<file path="src/rtl/kbd_event_fifo.sv">
// kbd_event_fifo: pulls PS/2 scan-code bytes from ps2_keyboard, decodes E0/F0
// prefixes and modifier state, and queues 16-bit key events in a
// first-word-fall-through FIFO that the CPU reads through the dmem_kbd region.
module kbd_event_fifo #(
  parameter int DEPTH  = 8,
  parameter int ADDR_W = 3
) (
  input  logic              clock,
  input  logic              reset,
  input  logic [7:0]        ps2_data,
  input  logic              ps2_ready,
  output logic              ps2_nextdata_n,
  input  logic              evt_pop,
  output logic              evt_valid,
  output logic [15:0]       evt_data,
  output logic [ADDR_W:0]   evt_count,
  output logic              overflow,
  input  logic              clr_ovf
);

  typedef enum logic [1:0] {S_IDLE, S_E0, S_F0, S_E0F0} state_t;

  localparam logic [ADDR_W:0] FULL_CNT = (ADDR_W+1)'(DEPTH);

  state_t            state_q, state_d;
  logic              nextdata_n_q;
  logic              shift_q, shift_d, ctrl_q, ctrl_d;
  logic              caps_q, caps_d, caps_held_q, caps_held_d;
  logic [8:0]        last_make_q, last_make_d;
  logic              last_vld_q, last_vld_d;
  logic              take, evt_push, is_brk, is_ext, rpt;
  logic [15:0]       evt_word;

  logic [15:0]       mem_q [DEPTH];
  logic [ADDR_W-1:0] rd_ptr_q, wr_ptr_q;
  logic [ADDR_W:0]   count_q, count_d;
  logic              overflow_q;
  logic              full, pop_ok, push_ok, drop;

  // Bytes the keyboard sends for status/acks; never turned into events from IDLE.
  function automatic logic is_ignored(input logic [7:0] b);
    case (b)
      8'hAA, 8'hFA, 8'hEE, 8'hFE, 8'h00, 8'hFF: is_ignored = 1'b1;
      default:                                  is_ignored = 1'b0;
    endcase
  endfunction

  // A byte is accepted only while the strobe is idle, so intake is one byte per two cycles.
  assign take = ps2_ready & nextdata_n_q;

  // Prefix decoding, modifier tracking, repeat detection and event assembly.
  always_comb begin
    state_d     = state_q;
    shift_d     = shift_q;
    ctrl_d      = ctrl_q;
    caps_d      = caps_q;
    caps_held_d = caps_held_q;
    last_make_d = last_make_q;
    last_vld_d  = last_vld_q;
    evt_push    = 1'b0;
    is_brk      = 1'b0;
    is_ext      = 1'b0;
    rpt         = 1'b0;
    if (take) begin
      case (state_q)
        S_IDLE: begin
          if (ps2_data == 8'hE0)      state_d = S_E0;
          else if (ps2_data == 8'hF0) state_d = S_F0;
          else if (!is_ignored(ps2_data)) evt_push = 1'b1;
        end
        S_E0: begin
          if (ps2_data == 8'hF0)      state_d = S_E0F0;
          else if (ps2_data != 8'hE0) begin evt_push = 1'b1; is_ext = 1'b1; end
        end
        S_F0: begin
          if (ps2_data == 8'hE0)      state_d = S_E0;
          else if (ps2_data != 8'hF0) begin evt_push = 1'b1; is_brk = 1'b1; end
        end
        default: begin
          if (ps2_data != 8'hE0 && ps2_data != 8'hF0) begin
            evt_push = 1'b1;
            is_brk   = 1'b1;
            is_ext   = 1'b1;
          end
        end
      endcase
      if (evt_push) begin
        state_d = S_IDLE;
        if (!is_ext && (ps2_data == 8'h12 || ps2_data == 8'h59)) shift_d = ~is_brk;
        if (ps2_data == 8'h14) ctrl_d = ~is_brk;
        if (!is_ext && ps2_data == 8'h58) begin
          if (is_brk) caps_held_d = 1'b0;
          else begin
            if (!caps_held_q) caps_d = ~caps_q;
            caps_held_d = 1'b1;
          end
        end
        if (!is_brk) begin
          rpt         = last_vld_q && (last_make_q == {is_ext, ps2_data});
          last_make_d = {is_ext, ps2_data};
          last_vld_d  = 1'b1;
        end else if (last_vld_q && last_make_q == {is_ext, ps2_data}) begin
          last_vld_d  = 1'b0;
        end
      end
    end
    evt_word = {is_brk, is_ext, rpt, shift_d, ctrl_d, caps_d, 2'b00, ps2_data};
  end

  // Handshake strobe and parser/modifier state registers.
  always_ff @(posedge clock) begin
    if (reset) begin
      nextdata_n_q <= 1'b1;
      state_q      <= S_IDLE;
      shift_q      <= 1'b0;
      ctrl_q       <= 1'b0;
      caps_q       <= 1'b0;
      caps_held_q  <= 1'b0;
      last_make_q  <= '0;
      last_vld_q   <= 1'b0;
    end else begin
      nextdata_n_q <= ~take;
      state_q      <= state_d;
      shift_q      <= shift_d;
      ctrl_q       <= ctrl_d;
      caps_q       <= caps_d;
      caps_held_q  <= caps_held_d;
      last_make_q  <= last_make_d;
      last_vld_q   <= last_vld_d;
    end
  end

  // A full FIFO still accepts a push when the head is popped in the same cycle.
  assign full    = (count_q == FULL_CNT);
  assign pop_ok  = evt_pop & (count_q != '0);
  assign push_ok = evt_push & (~full | evt_pop);
  assign drop    = evt_push & full & ~evt_pop;

  // Occupancy follows accepted pushes and pops.
  always_comb begin
    count_d = count_q;
    case ({push_ok, pop_ok})
      2'b10:   count_d = count_q + 1'b1;
      2'b01:   count_d = count_q - 1'b1;
      default: count_d = count_q;
    endcase
  end

  // Event storage; contents need no reset since occupancy gates visibility.
  always_ff @(posedge clock) begin
    if (push_ok) mem_q[wr_ptr_q] <= evt_word;
  end

  // Pointers, occupancy and sticky overflow (a drop wins over clr_ovf).
  always_ff @(posedge clock) begin
    if (reset) begin
      rd_ptr_q   <= '0;
      wr_ptr_q   <= '0;
      count_q    <= '0;
      overflow_q <= 1'b0;
    end else begin
      if (push_ok) wr_ptr_q <= wr_ptr_q + 1'b1;
      if (pop_ok)  rd_ptr_q <= rd_ptr_q + 1'b1;
      count_q <= count_d;
      if (drop)         overflow_q <= 1'b1;
      else if (clr_ovf) overflow_q <= 1'b0;
    end
  end

  assign ps2_nextdata_n = nextdata_n_q;
  assign evt_valid      = (count_q != '0);
  assign evt_data       = evt_valid ? mem_q[rd_ptr_q] : 16'h0000;
  assign evt_count      = count_q;
  assign overflow       = overflow_q;

endmodule

</file>
<file path="config.mk">
export PLATFORM = ihp-sg13g2
export DESIGN_NAME = kbd_event_fifo
export DESIGN_NICKNAME = d
export VERILOG_FILES = /design/src/rtl/kbd_event_fifo.sv
export SDC_FILE = /design/constraint.sdc
export NUM_CORES = 1
export LEC_CHECK = 0
export BUFFER_PORTS_ARGS = -buffer_cell sg13g2_buf_2
export CAP_MARGIN = 20
export CORE_MARGIN = 22
export CORE_UTILIZATION = 38
export CTS_CLUSTER_DIAMETER = 30
export DETAILED_ROUTE_END_ITERATION = 8
export PLACE_DENSITY = 0.64
export SETUP_SLACK_MARGIN = 0.4
export SYNTH_ARGS = -nofsm -noshare
export SYNTH_HDL_FRONTEND = slang
export SYNTH_SLANG_ARGS = --single-unit
</file>
<file path="constraint.sdc">
create_clock -name clock -period 1.67 [get_ports clock]
set_input_delay 0.167 -clock clock [delete_from_list [all_inputs] [get_ports clock]]
set_output_delay 0.167 -clock clock [all_outputs]
set_load 0.02 [all_outputs]
</file>
==> results of run 1 <==
[flip-flops by register name, summed over array words and instances, names as in the netlist, named ones only]
name,flops
caps_held_q,1
caps_q,1
overflow,1
last_vld_q,1
state_q,2
mem_q,112
shift_q,1
wr_ptr_q,3
last_make_q,9
rd_ptr_q,3
ctrl_q,1
evt_count,4
ps2_nextdata_n,1
[final cells by class]
type / count / area (µm²)
inverters: 11 / 63.5
clock inverters: 15 / 81.6
multi-input cells: 347 / 5300
fillers: 1844 / 16800
repair buffers: 145 / 1920
clock buffers: 49 / 1500
tie cells: 145 / 1050
flip-flops and latches: 143 / 7020
[cells by family after synthesis]
group / Yosys count / share of synthesized area, %
mux: 145 / 24.3
flops: 143 / 53.4
simple gates: 142 / 9.94
buf+inv: 69 / 7.27
compound gates: 43 / 3.12
xor+xnor: 17 / 1.88
other cells: 2 / 0.111
[layer usage]
layer / part of all wire [%] / routed length (µm)
Metal2: 56 / 13300
Metal3: 42 / 9990
Metal5: 0 / 0
Metal4: 1.8 / 435
[synthesized netlist by cell type, drive strengths merged, types with 4 or more instances]
library cell,number
xnor2,8
dfrbpq,143
and3,5
xor2,9
nor2,29
nand4,6
and2,11
nand2b,24
a21oi,30
buf,58
mux4,28
inv,11
nor3,10
nand2,27
nor4,8
nand3,10
o21ai,7
nor2b,4
mux2,117
or2,4
[through the flow]
stage          cells  worst slack (ns)
6_report         855             0.243
5_1_grt          855             0.145
4_1_cts          842             0.221
3_5_place_dp     746            0.0224
3_3_place_gp     746            0.0622
2_1_floorplan    704             0.297
[repair_timing]
action,4_1_cts,5_1_grt
pin swaps,13,21
hold buffers,1,1
gates cloned,0,0
gates resized for setup,77,66
endpoints found under the setup margin,130,133
setup buffers,31,12
endpoints found under the hold margin,1,1
[how the worst max path moves through the flow]
| stage | cells after the start | slack (ns) | to |
|---|---|---|---|
| after CTS | 6 | 0.22 | evt_data[10] |
| after global placement | 9 | 0.06 | mem_q[3][8]$_DFFE_PP_ |
| after floorplan | 10 | 0.30 | mem_q[0][10]$_DFFE_PP_ |
| after global routing | 6 | 0.15 | evt_data[4] |
| final | 15 | 0.24 | evt_count[3]$_SDFFE_PP0P_ |
| after detailed placement | 9 | 0.02 | mem_q[0][10]$_DFFE_PP_ |
[worst max-delay path: cells and delay by family (launching register included)]
family                 cells  cell delay [ns]
AND/OR/NAND/NOR            4             0.34
flip-flops                 1             0.20
buffers and inverters     11             0.76
[power breakdown]
group          switching, mW  internal (mW)  total, mW
Sequential             0.132           5.10       5.24
Combinational          0.412          0.575      0.987
Clock                   1.25           2.86       4.11
Total                   1.79           8.54       10.3
==> insert_results.sql, run 1 <==
INSERT INTO impl_metrics (metric_group, metric, value, unit) VALUES
('clock_network', 'tritoncts', 'built', ''),
('clock_network', 'root_buffer', 'buf_8', ''),
('timing', 'fin_crit', '1.43', 'ns'),
('global_route', 'grt_pass1_wl', '36.6', 'mm'),
('min_path', 'hold_path_depth', '3', ''),
('cells_and_area', 'most-common-layout-cells', '143 x tiehi, 134 x dfrbpq_1, 117 x mux2_1', ''),
('worst_setup_path', 'highest_net_fanout_along_the_worst_path', '4', ''),
('synth', 'netlist.area_leader.share', '53.4', '%'),
('synth', 'yosys_warnings', '1', ''),
('global_route', 'antenna_found_initial', '0', ''),
('timing', 'rsz0062_at_grt', 'yes', ''),
('timing', 'timing.slew.headroom', '89.8', '%'),
('timing', 'drv_fanout', '1', ''),
('timing', 'timing_max_transition_violations_final', '0', ''),
('floorplan', 'n_tap_cell', '0', ''),
('floorplan', 'initial_utilization', '38.9', '%'),
('worst_setup_path', 'crit_start', 'evt_count[1]$_SDFFE_PP0P_', ''),
('timing', 'timing.final.hold_violations', '0', ''),
('global_route', 'vias_in_the_first_global_route', '5383', ''),
('timing', 'worst_hold_slack', '0.0303', 'ns'),
('detailed_routing', 'vias', '4843', ''),
('run_status', 'violated_checks', 'fanout limit', ''),
('floorplan', 'die_outline_width', '230', 'µm'),
('worst_setup_path', 'cpPeakStageDelay', '0.20', 'ns'),
('timing', 'finalSetupViolCount', '0', ''),
('clock_network', 'clk_pin_slew_worst_paths', '0.03', 'ns'),
('synth', 'synth.avg_cell_area', '23.4', 'µm²'),
('worst_setup_path', 'critical_path.cell_chain', 'nor2_2, nand3_1, buf_1, buf_1, buf_2, buf_1, buf_1, buf_1, buf_1, buf_1, buf_1, buf_1, buf_2, nor3_2, nor3_2', ''),
('synth', 'synth-seq-cells', '143', ''),
('placement', 'dp.final_hpwl', '16.8', 'mm'),
('clock_network', 'level_count_of_the_clock_h_tree', '5', ''),
('detailed_routing', 'detailed_routing_iteration_count_for_the_pre_antenna_repair_pass', '4', ''),
('synth', 'yosys-top-cells-area', 'dfrbpq_1 53%, mux2_1 16%, mux4_1 8.1%, buf_8 2.3%, a21oi_1 2.1%', ''),
('detailed_routing', 'drtIter0Drc', '180', ''),
('placement', 'port_buffers', '33', ''),
('floorplan', 'core-area', '33700', 'µm²'),
('synth', 'synthDistinctLibCells', '33', ''),
('cells_and_area', 'finish.utilization', '50.2', '%'),
('floorplan', 'die_height', '230', 'µm'),
('clock_network', 'clk-insertion-delay-late', '0.38', 'ns'),
('synth', 'number_of_instances_in_the_synthesized_netlist', '561', ''),
('clock_network', 'clock_tree_buf_depth', '3', ''),
('cells_and_area', 'design.final.nets', '855', ''),
('worst_setup_path', 'timing.critical_path.arrival', '1.68', 'ns'),
('job', 'max-cap-violations', '0', ''),
('worst_setup_path', 'worst_path_max_delay_cell', 'dfrbpq_2', ''),
('worst_setup_path', 'setup.worst_path.end_class', 'flip-flop', ''),
('detailed_routing', 'antenna_viol_nets_final', '0', ''),
('global_route', 'global_route.usage.metal4', '0', '%'),
('cells_and_area', 'cell_area_after_layout', '16900', 'µm²'),
('cells_and_area', 'post_route_cells_drive_above_1_share', '22.0', '%'),
('min_path', 'worstHoldPathType', 'in -> reg', ''),
('detailed_routing', 'drc', '0', ''),
('floorplan', 'io_pins', '36', ''),
('worst_setup_path', 'worst-r2r-setup-slack', '0.24', 'ns'),
('worst_setup_path', 'worstSetupStartpointType', 'flip-flop', ''),
('detailed_routing', 'vias_per_cell', '5.66', ''),
('run_status', 'outcome', 'finished, violations left', ''),
('cells_and_area', 'flow.area_growth_from_synthesis', '29.0', '%'),
('timing', 'worst_slew_pin_slew', '0.255', 'ns'),
('power', 'pwr_density_cell', '610', 'nW/µm²'),
('global_route', 'grt_util_all_layers', '6.15', '%'),
('global_route', 'global_route.usage.metal3', '9.70', '%'),
('synth', 'postSynth.topFlopCell', 'dfrbpq_1', ''),
('clock_network', 'cts_buffers', '49', ''),
('min_path', 'holdPathEnd', 'last_make_q[3]$_SDFFE_PP0P_', ''),
('power', 'peakVddDrop', '20.8', 'mV'),
('worst_setup_path', 'critical_path.reg2reg.endpoint', 'evt_count[3]$_SDFFE_PP0P_', ''),
('timing', 'min_period_over_period', '85.5', '%'),
('global_route', 'overflow', '0', ''),
('power', 'power.total', '10.3', 'mW');
No activity file was read; power rests on OpenSTA's default activity.
==> run 2: changes to the inputs <==
--- a/config.mk
+++ b/config.mk
@@ -8,10 +8,10 @@
 export BUFFER_PORTS_ARGS = -buffer_cell sg13g2_buf_2
 export CAP_MARGIN = 20
 export CORE_MARGIN = 22
-export CORE_UTILIZATION = 38
+export CORE_UTILIZATION = 40
 export CTS_CLUSTER_DIAMETER = 30
 export DETAILED_ROUTE_END_ITERATION = 8
-export PLACE_DENSITY = 0.64
+export PLACE_DENSITY = 0.65
 export SETUP_SLACK_MARGIN = 0.4
 export SYNTH_ARGS = -nofsm -noshare
 export SYNTH_HDL_FRONTEND = slang
==> run 2 against run 1 <==
Compared with the run above:
- the flow still finishes with violations (fanout limit)
- via count increased by 1.6%
- sequential cell count unchanged
- register-to-register slack improved by 0.097 ns
- count of clock-buffer cells in the layout stayed put
- worst hold slack better by 0.0029 ns
- die area down 4.1%
==> insert_results.sql, run 2 (synthesis results as in run 1) <==
INSERT INTO impl_metrics (metric_group, metric, value, unit) VALUES
('run_status', 'outcome', 'finished, violations left', ''),
('run_status', 'violated_checks', 'fanout limit', ''),
('worst_setup_path', 'highest_net_fanout_along_the_worst_path', '3', ''),
('clock_network', 'clock-sinks', '143', ''),
('floorplan', 'die_height', '225', 'µm'),
('detailed_routing', 'route.layer.metal2.wl', '13.3', 'mm'),
('power', 'pwr_density_cell', '604', 'nW/µm²'),
('cells_and_area', 'flow.area_growth_from_synthesis', '30.6', '%'),
('global_route', 'grt_util_all_layers', '6.34', '%'),
('timing', 'finalSetupViolCount', '0', ''),
('cells_and_area', 'finish.utilization', '53.3', '%'),
('detailed_routing', 'routed_wirelength', '24.3', 'mm'),
('timing', 'post-route-worst-setup-slack', '0.206', 'ns'),
('min_path', 'worstHoldPathType', 'in -> reg', ''),
('clock_network', 'level_count_of_the_clock_h_tree', '5', ''),
('worst_setup_path', 'critical_path.top_delay_family', 'multiplexers', ''),
('clock_network', 'clock_tree_buf_depth', '3', ''),
('detailed_routing', 'drtIter0Drc', '282', ''),
('detailed_routing', 'antenna_viol_nets_final', '0', ''),
('global_route', 'grt_pass1_wl', '36.8', 'mm'),
('worst_setup_path', 'reg2reg_depth', '10', ''),
('job', 'max-cap-violations', '0', ''),
('timing', 'timing.final.hold_violations', '0', ''),
('worst_setup_path', 'timing.critical_path.arrival', '1.30', 'ns'),
('clock_network', 'clk-insertion-delay-late', '0.37', 'ns'),
('timing', 'timing_max_transition_violations_final', '0', ''),
('detailed_routing', 'vias', '4919', ''),
('timing', 'fin_crit', '1.46', 'ns'),
('timing', 'max_clock_freq', '0.683', 'GHz'),
('floorplan', 'initial_utilization', '40.8', '%'),
('global_route', 'overflow', '0', ''),
('placement', 'pre_cts_ws', '0.0551', 'ns'),
('worst_setup_path', 'setup.worst_path.end_class', 'output pin', ''),
('clock_network', 'clk_pin_slew_worst_paths', '0.03', 'ns'),
('worst_setup_path', 'critical_path.cell_chain', 'buf_1, mux4_1, nand2_1, a21oi_2, buf_8', ''),
('timing', 'rsz0062_at_grt', 'yes', ''),
('worst_setup_path', 'timing.setup.critical_path_class', 'reg -> out', ''),
('placement', 'port_buffers', '33', ''),
('cells_and_area', 'final.fill_count', '1648', ''),
('global_route', 'vias_in_the_first_global_route', '5195', ''),
('floorplan', 'io_pins', '36', ''),
('cells_and_area', 'post_route_cells_drive_above_1_share', '22.7', '%'),
('timing', 'drv_fanout', '1', ''),
('detailed_routing', 'drc', '0', ''),
('global_route', 'antenna_found_initial', '0', ''),
('floorplan', 'n_tap_cell', '0', ''),
('floorplan', 'core-area', '32100', 'µm²'),
('cells_and_area', 'most-common-layout-cells', '143 x tiehi, 135 x dfrbpq_1, 117 x mux2_1', ''),
('power', 'peakVddDrop', '5.59', 'mV'),
('cells_and_area', 'design.final.nets', '851', ''),
('power', 'p_leak', '1090', 'nW'),
('worst_setup_path', 'worstSetupStartpointType', 'flip-flop', ''),
('global_route', 'grt_max_degree', '17', ''),
('floorplan', 'fp.dieArea', '50700', 'µm²'),
('placement', 'gp_congestion', '0.500', ''),
('cells_and_area', 'largest_register', 'mem_q', ''),
('timing', 'timing.slew.headroom', '89.2', '%'),
('cells_and_area', 'layout.cells.most_common', 'tiehi', ''),
('clock_network', 'tritoncts', 'built', ''),
('detailed_routing', 'detail_route.wl_per_cell', '28.6', 'µm'),
('worst_setup_path', 'cp_data_required_time', '1.50', 'ns'),
('worst_setup_path', 'cpPeakStageDelay', '0.28', 'ns'),
('cells_and_area', 'n_antenna_cell', '0', ''),
('placement', 'dp.final_hpwl', '16.8', 'mm'),
('worst_setup_path', 'r2r_start', 'state_q[1]$_SDFFE_PP0P_', ''),
('detailed_routing', 'metal3_wl_post_dr', '10.2', 'mm'),
('timing', 'min_period_over_period', '87.7', '%'),
('timing', 'worst_slew_pin_slew', '0.271', 'ns'),
('worst_setup_path', 'setup.worst_path.end', 'evt_data[13]', ''),
('floorplan', 'die_outline_width', '225', 'µm'),
('detailed_routing', 'dr.max_layer_used', 'Metal5', ''),
('detailed_routing', 'detailed_routing_iteration_count_for_the_pre_antenna_repair_pass', '4', ''),
('worst_setup_path', 'worst-path-buf-inv', '2', ''),
('detailed_routing', 'vias_per_cell', '5.78', ''),
('clock_network', 'root_buffer', 'buf_8', ''),
('worst_setup_path', 'critical_path.reg2reg.endpoint', 'evt_count[2]$_SDFFE_PP0P_', ''),
('detailed_routing', 'metal4_wirelength', '829', 'µm'),
('floorplan', 'std_cell_rows', '47', ''),
('timing', 'worst_clock_skew', '0.00859', 'ns'),
('worst_setup_path', 'cp.depth', '5', ''),
('clock_network', 'cts_buffers', '49', ''),
('cells_and_area', 'largest_register_ffs', '112', ''),
('worst_setup_path', 'worst_path_max_delay_cell', 'mux4_1', ''),
('worst_setup_path', 'worst-r2r-setup-slack', '0.34', 'ns'),
('timing', 'setup_total_negative_slack', '0', 'ns');
## run 2: cell count changes in the layout (fill, tap and decap cells not counted), sizes merged
cell / change
buf: -3
dlygate4sd3: -1
## run 2: where the power goes
group	internal (mW)	switching (mW)	total, mW
clock	2.86	1.26	4.12
sequential	5.10	0.137	5.24
combinational	0.569	0.427	0.996
## run 2: routing by layer
metal	global-route usage (%)	vias up
Metal4	0.0434	4
Metal1	-	2546
Metal3	9.80	119
Metal5	0	-
Metal2	16.2	2250
## run 2: how the worst min path moves through the flow
stage,start,to,slack [ns],depth (start not counted)
floorplan,last_make_q[1]$_SDFFE_PP0P_,last_make_q[1]$_SDFFE_PP0P_,0.29,2
global placement,last_make_q[1]$_SDFFE_PP0P_,last_make_q[1]$_SDFFE_PP0P_,0.30,2
detailed placement,mem_q[3][6]$_DFFE_PP_,mem_q[3][6]$_DFFE_PP_,0.31,1
CTS,clr_ovf,overflow$_SDFFE_PP0P_,0.01,4
global route,clr_ovf,overflow$_SDFFE_PP0P_,0.005,4
finish,clr_ovf,overflow$_SDFFE_PP0P_,0.03,4
## run 2: what timing repair did
action                                  CTS  global route
hold buffers                              1             0
setup buffers                            27            14
pin swaps                                12            19
endpoints found under the setup margin  129           142
gates resized for setup                  80            78
hold endpoints to repair                  2             0
## run 2: per-stage QoR
stage | total power, mW | hold WS [ns] | instance area [µm²] | instances
6_report | 10.4 | 0.0332 | 17100 | 851
2_1_floorplan | 5.87 | 0.293 | 14300 | 704
5_1_grt | 10.7 | 0.00472 | 17100 | 851
4_1_cts | 10.3 | 0.0104 | 16400 | 837
3_5_place_dp | 6.08 | 0.310 | 14100 | 745
3_3_place_gp | 6.04 | 0.302 | 14100 | 745
## run 2: final cells by class
type | count | area [µm²] | area share, %
inverters | 11 | 72.6 | 0.423
flip-flops and latches | 143 | 7020 | 41.0
multi-input cells | 347 | 5340 | 31.2
clock buffers | 49 | 1500 | 8.77
clock inverters | 15 | 81.6 | 0.476
repair buffers | 141 | 2070 | 12.1
tie cells | 145 | 1050 | 6.14
## run 2: worst register-to-register path, stage by stage (launching register included)
cell	delay, ns
dfrbpq_2	0.18
nor2_2	0.07
nand4_1	0.12
nand3_1	0.08
buf_1	0.08
buf_1	0.06
buf_2	0.08
buf_8	0.08
or2_1	0.13
mux2_1	0.19
mux2_1	0.14
==> run 3: changes to the inputs <==
--- a/config.mk
+++ b/config.mk
@@ -5,10 +5,12 @@
 export SDC_FILE = /design/constraint.sdc
 export NUM_CORES = 1
 export LEC_CHECK = 0
+export ABC_AREA = 1
 export BUFFER_PORTS_ARGS = -buffer_cell sg13g2_buf_2
 export CAP_MARGIN = 20
 export CORE_MARGIN = 22
 export CORE_UTILIZATION = 40
+export CTS_BUF_LIST = sg13g2_buf_4
 export CTS_CLUSTER_DIAMETER = 30
 export DETAILED_ROUTE_END_ITERATION = 8
 export PLACE_DENSITY = 0.65
==> run 3 against run 2 <==
Compared with the run above:
- the run still ends with fanout limit unresolved
- core utilization rose by 1.8 points
- combinational power rose by 94%
- sequential power rose by 3%
- synthesized cell count rose by 49%
- critical path depth rose by 2
- sequential share of layout area fell by 2.8 points
- count of clock-buffer cells in the layout did not move
- clock power fell by 51%
- global-route usage rose by 0.19 points
- clock skew rose by 0.012 ns
- sequential cell count did not move
- via count rose by 30%
- largest cell class unchanged
==> insert_results.sql, run 3 <==
INSERT INTO impl_metrics (metric_group, metric, value, unit) VALUES
('worst_setup_path', 'reg2reg_depth', '12', ''),
('synth', 'synth.top_cells.by_count', '177 x o21ai_1, 143 x dfrbpq_1, 141 x nand2_1', ''),
('synth', 'post-synth-top-count-cell', 'o21ai_1', ''),
('worst_setup_path', 'setup.worst_path.end_class', 'output pin', ''),
('placement', 'port_buffers', '33', ''),
('clock_network', 'tritoncts', 'built', ''),
('detailed_routing', 'detailed_routing_iteration_count_for_the_pre_antenna_repair_pass', '4', ''),
('timing', 'finalSetupViolCount', '0', ''),
('cells_and_area', 'largest_register', 'mem_q', ''),
('global_route', 'grt_pass1_wl', '39.3', 'mm'),
('worst_setup_path', 'highest_net_fanout_along_the_worst_path', '8', ''),
('detailed_routing', 'detail_route.wl_per_cell', '23.5', 'µm'),
('power', 'internal-power', '7.22', 'mW'),
('detailed_routing', 'metal3_wl_post_dr', '11.9', 'mm'),
('timing', 'worst_slew_pin_slew', '0.286', 'ns'),
('worst_setup_path', 'timing.critical_path.arrival', '1.42', 'ns'),
('job', 'max-cap-violations', '0', ''),
('cells_and_area', 'multi_input_area', '5410', 'µm²'),
('clock_network', 'clock-sinks', '143', ''),
('min_path', 'holdPathEnd', 'last_make_q[4]$_SDFFE_PP0P_', ''),
('min_path', 'hold_path_depth', '3', ''),
('worst_setup_path', 'timing.setup.critical_path_class', 'reg -> out', ''),
('synth', 'yosys_warnings', '1', ''),
('cells_and_area', 'final.fill_count', '1812', ''),
('global_route', 'global_route.usage.metal3', '11.1', '%'),
('cells_and_area', 'final-seq-area', '7010', 'µm²'),
('detailed_routing', 'vias', '6397', ''),
('power', 'power.total', '9.34', 'mW'),
('cells_and_area', 'design.final.nets', '1177', ''),
('worst_setup_path', 'worstSetupStartpointType', 'flip-flop', ''),
('cells_and_area', 'flow.area_growth_from_synthesis', '35.8', '%'),
('synth', 'synth_comb_area_leader', 'compound AO/OA/AOI/OAI gates', ''),
('worst_setup_path', 'worst-r2r-setup-slack', '0.28', 'ns'),
('timing', 'min_period_over_period', '94.8', '%'),
('floorplan', 'initial_utilization', '40.6', '%'),
('clock_network', 'clk_pin_slew_worst_paths', '0.04', 'ns'),
('global_route', 'grt_util_metal2', '15.4', '%'),
('power', 'p_sw_share', '22.6', '%'),
('detailed_routing', 'metal4_wirelength', '788', 'µm'),
('power', 'p_leak', '1070', 'nW'),
('timing', 'worst_hold_slack', '0.0577', 'ns'),
('global_route', 'overflow', '0', ''),
('worst_setup_path', 'r2r_start', 'evt_count[2]$_SDFFE_PP0P_', ''),
('timing', 'rsz0062_at_grt', 'yes', ''),
('cells_and_area', 'n_antenna_cell', '0', ''),
('power', 'combPwrFrac', '20.7', '%'),
('detailed_routing', 'drc', '0', ''),
('clock_network', 'clock_tree_buf_depth', '3', ''),
('synth', 'synth-seq-cells', '143', ''),
('floorplan', 'core-area', '33400', 'µm²'),
('synth', 'synth-compound-area-share', '18.8', '%'),
('floorplan', 'die_outline_width', '228', 'µm'),
('detailed_routing', 'drtIter0Drc', '260', ''),
('synth', 'number_of_instances_in_the_synthesized_netlist', '835', ''),
('cells_and_area', 'largest_register_ffs', '112', ''),
('run_status', 'outcome', 'finished, violations left', ''),
('detailed_routing', 'vias_per_cell', '5.44', ''),
('global_route', 'vias_in_the_first_global_route', '6261', ''),
('global_route', 'global_route.usage.metal4', '0.0342', '%'),
('timing', 'max_clock_freq', '0.632', 'GHz'),
('placement', 'pre_cts_ws', '0.0517', 'ns'),
('timing', 'fin_crit', '1.58', 'ns'),
('synth', 'yosys.area_share.xor_xnor', '0.750', '%'),
('detailed_routing', 'routed_wirelength', '27.6', 'mm'),
('power', 'pwr_density_cell', '508', 'nW/µm²'),
('worst_setup_path', 'critical_path.reg2reg.endpoint', 'mem_q[2][2]$_DFFE_PP_', ''),
('synth', 'synthDistinctLibCells', '35', ''),
('placement', 'dp.final_hpwl', '18.0', 'mm'),
('synth', 'yosys.area_share.simple', '15.1', '%'),
('detailed_routing', 'route.layer.metal2.wl', '14.9', 'mm'),
('synth', 'yosys-top-cells-area', 'dfrbpq_1 52%, o21ai_1 12%, nand2_1 7.6%, a21oi_1 4.7%, buf_8 3.8%', ''),
('floorplan', 'n_tap_cell', '0', ''),
('synth', 'synth.avg_cell_area', '16.2', 'µm²'),
('power', 'peakVddDrop', '5.90', 'mV'),
('power', 'power.share.sequential', '57.6', '%'),
('synth', 'netlist.area_leader.share', '51.7', '%'),
('floorplan', 'std_cell_rows', '48', ''),
('power', 'relative_contribution_of_the_clock_network_to_total_power', '21.7', '%'),
('cells_and_area', 'layout.cells.most_common', 'o21ai_1', ''),
('synth', 'mappedNetlistArea', '13500', 'µm²'),
('global_route', 'most_used_routing_layer', 'Metal2', ''),
('timing', 'drv_fanout', '1', ''),
('timing', 'timing.final.hold_violations', '0', ''),
('clock_network', 'level_count_of_the_clock_h_tree', '5', ''),
('timing', 'timing_max_transition_violations_final', '0', ''),
('worst_setup_path', 'cp_data_required_time', '1.50', 'ns'),
('synth', 'synth-seq-area-share', '51.7', '%'),
('synth', 'synth_largest_area_cell', 'dfrbpq_1', ''),
('timing', 'worst_clock_skew', '0.0203', 'ns'),
('min_path', 'worstHoldPathType', 'in -> reg', ''),
('min_path', 'hold_path.startpoint', 'ps2_data[4]', ''),
('global_route', 'grt_util_all_layers', '6.53', '%'),
('global_route', 'antenna_found_initial', '0', ''),
('cells_and_area', 'post_route_cells_drive_above_1_share', '29.8', '%'),
('global_route', 'grt_max_degree', '17', ''),
('clock_network', 'clk-insertion-delay-late', '0.40', 'ns'),
('placement', 'gp_congestion', '0.499', ''),
('detailed_routing', 'antenna_viol_nets_final', '0', ''),
('cells_and_area', 'most-common-layout-cells', '177 x o21ai_1, 143 x tiehi, 138 x dfrbpq_1', ''),
('timing', 'timing.slew.headroom', '88.6', '%'),
('clock_network', 'cts_buffers', '49', ''),
('floorplan', 'fp.dieArea', '52000', 'µm²'),
('power', 'p_sw', '2.11', 'mW'),
('timing', 'post-route-worst-setup-slack', '0.0874', 'ns'),
('run_status', 'violated_checks', 'fanout limit', ''),
('floorplan', 'io_pins', '36', ''),
('synth', 'postSynth.topFlopCell', 'dfrbpq_1', ''),
('synth', 'post_synth_mux_area_share', '1.74', '%'),
('floorplan', 'die_height', '228', 'µm'),
('clock_network', 'root_buffer', 'buf_4', ''),
('cells_and_area', 'finish.utilization', '55.1', '%');
## run 3: cells by family (layout without fill, tap and decap cells)
logic type	count (synthesis)	count (layout)
buffers and inverters	143	342
multiplexers	13	13
XOR/XNOR	7	7
flip-flops	143	143
AO/OA/AOI/OAI	272	272
other	2	145
AND/OR/NAND/NOR	255	255
## run 3: area by class of cell
cell class	instances	area share [%]
flip-flops and latches	143	38.1
clock inverters	15	0.444
clock buffers	49	3.87
multi-input cells	547	29.4
inverters	82	2.73
tie cells	145	5.72
repair buffers	196	19.7
## run 3: how the worst max path moves through the flow
stage / start / cells after the start / to / slack [ns]
final: flip-flop / 7 / evt_data[11] / 0.09
after global routing: flip-flop / 6 / evt_data[10] / -0.02
after CTS: flip-flop / 8 / evt_data[12] / 0.07
after detailed placement: ps2_data[2] / 16 / mem_q[0][6]$_DFFE_PP_ / 0.05
after global placement: ps2_data[6] / 14 / mem_q[0][6]$_DFFE_PP_ / 0.07
after floorplan: ps2_data[4] / 15 / mem_q[0][9]$_DFFE_PP_ / 0.40
## run 3: stage by stage
stage | area, µm² | cells | TNS, ns
after floorplan | 14600 | 978 | 0
after global placement | 14400 | 1035 | 0
after detailed placement | 14400 | 1035 | 0
after CTS | 16300 | 1137 | 0
after global routing | 18400 | 1177 | -0.0759
final | 18400 | 1177 | 0
## run 3: timing repair
action | in CTS | in global routing
hold buffers | 2 | 5
cloned | 0 | 0
setup buffers | 36 | 35
gates resized for setup | 121 | 235
pin swaps | 23 | 41
setup endpoints to repair | 116 | 132
endpoints found under the hold margin | 5 | 5
## run 3: worst max-delay path: stages, from the launching register on
cell and delay (ns):
dfrbpq_2 0.24, buf_8 0.11, buf_16 0.08, buf_16 0.07, a21oi_2 0.07, o21ai_1 0.07, a221oi_1 0.22, buf_2 0.16
## run 3: power by group through the flow
stage / logic (mW) / clock network [mW] / registers [mW]
CTS: 1.57 / 2.04 / 5.35
floorplan: 0.930 / 0 / 5.37
global placement: 1.27 / 0 / 5.40
detailed placement: 1.29 / 0 / 5.41
global route: 2.11 / 2.22 / 5.40
finish: 1.93 / 2.03 / 5.38
## run 3: per-layer routing
layer	share of wire, %	vias up
Metal1	-	3406
Metal2	54	2875
Metal4	2.9	0
Metal3	43	116
Metal5	0	-
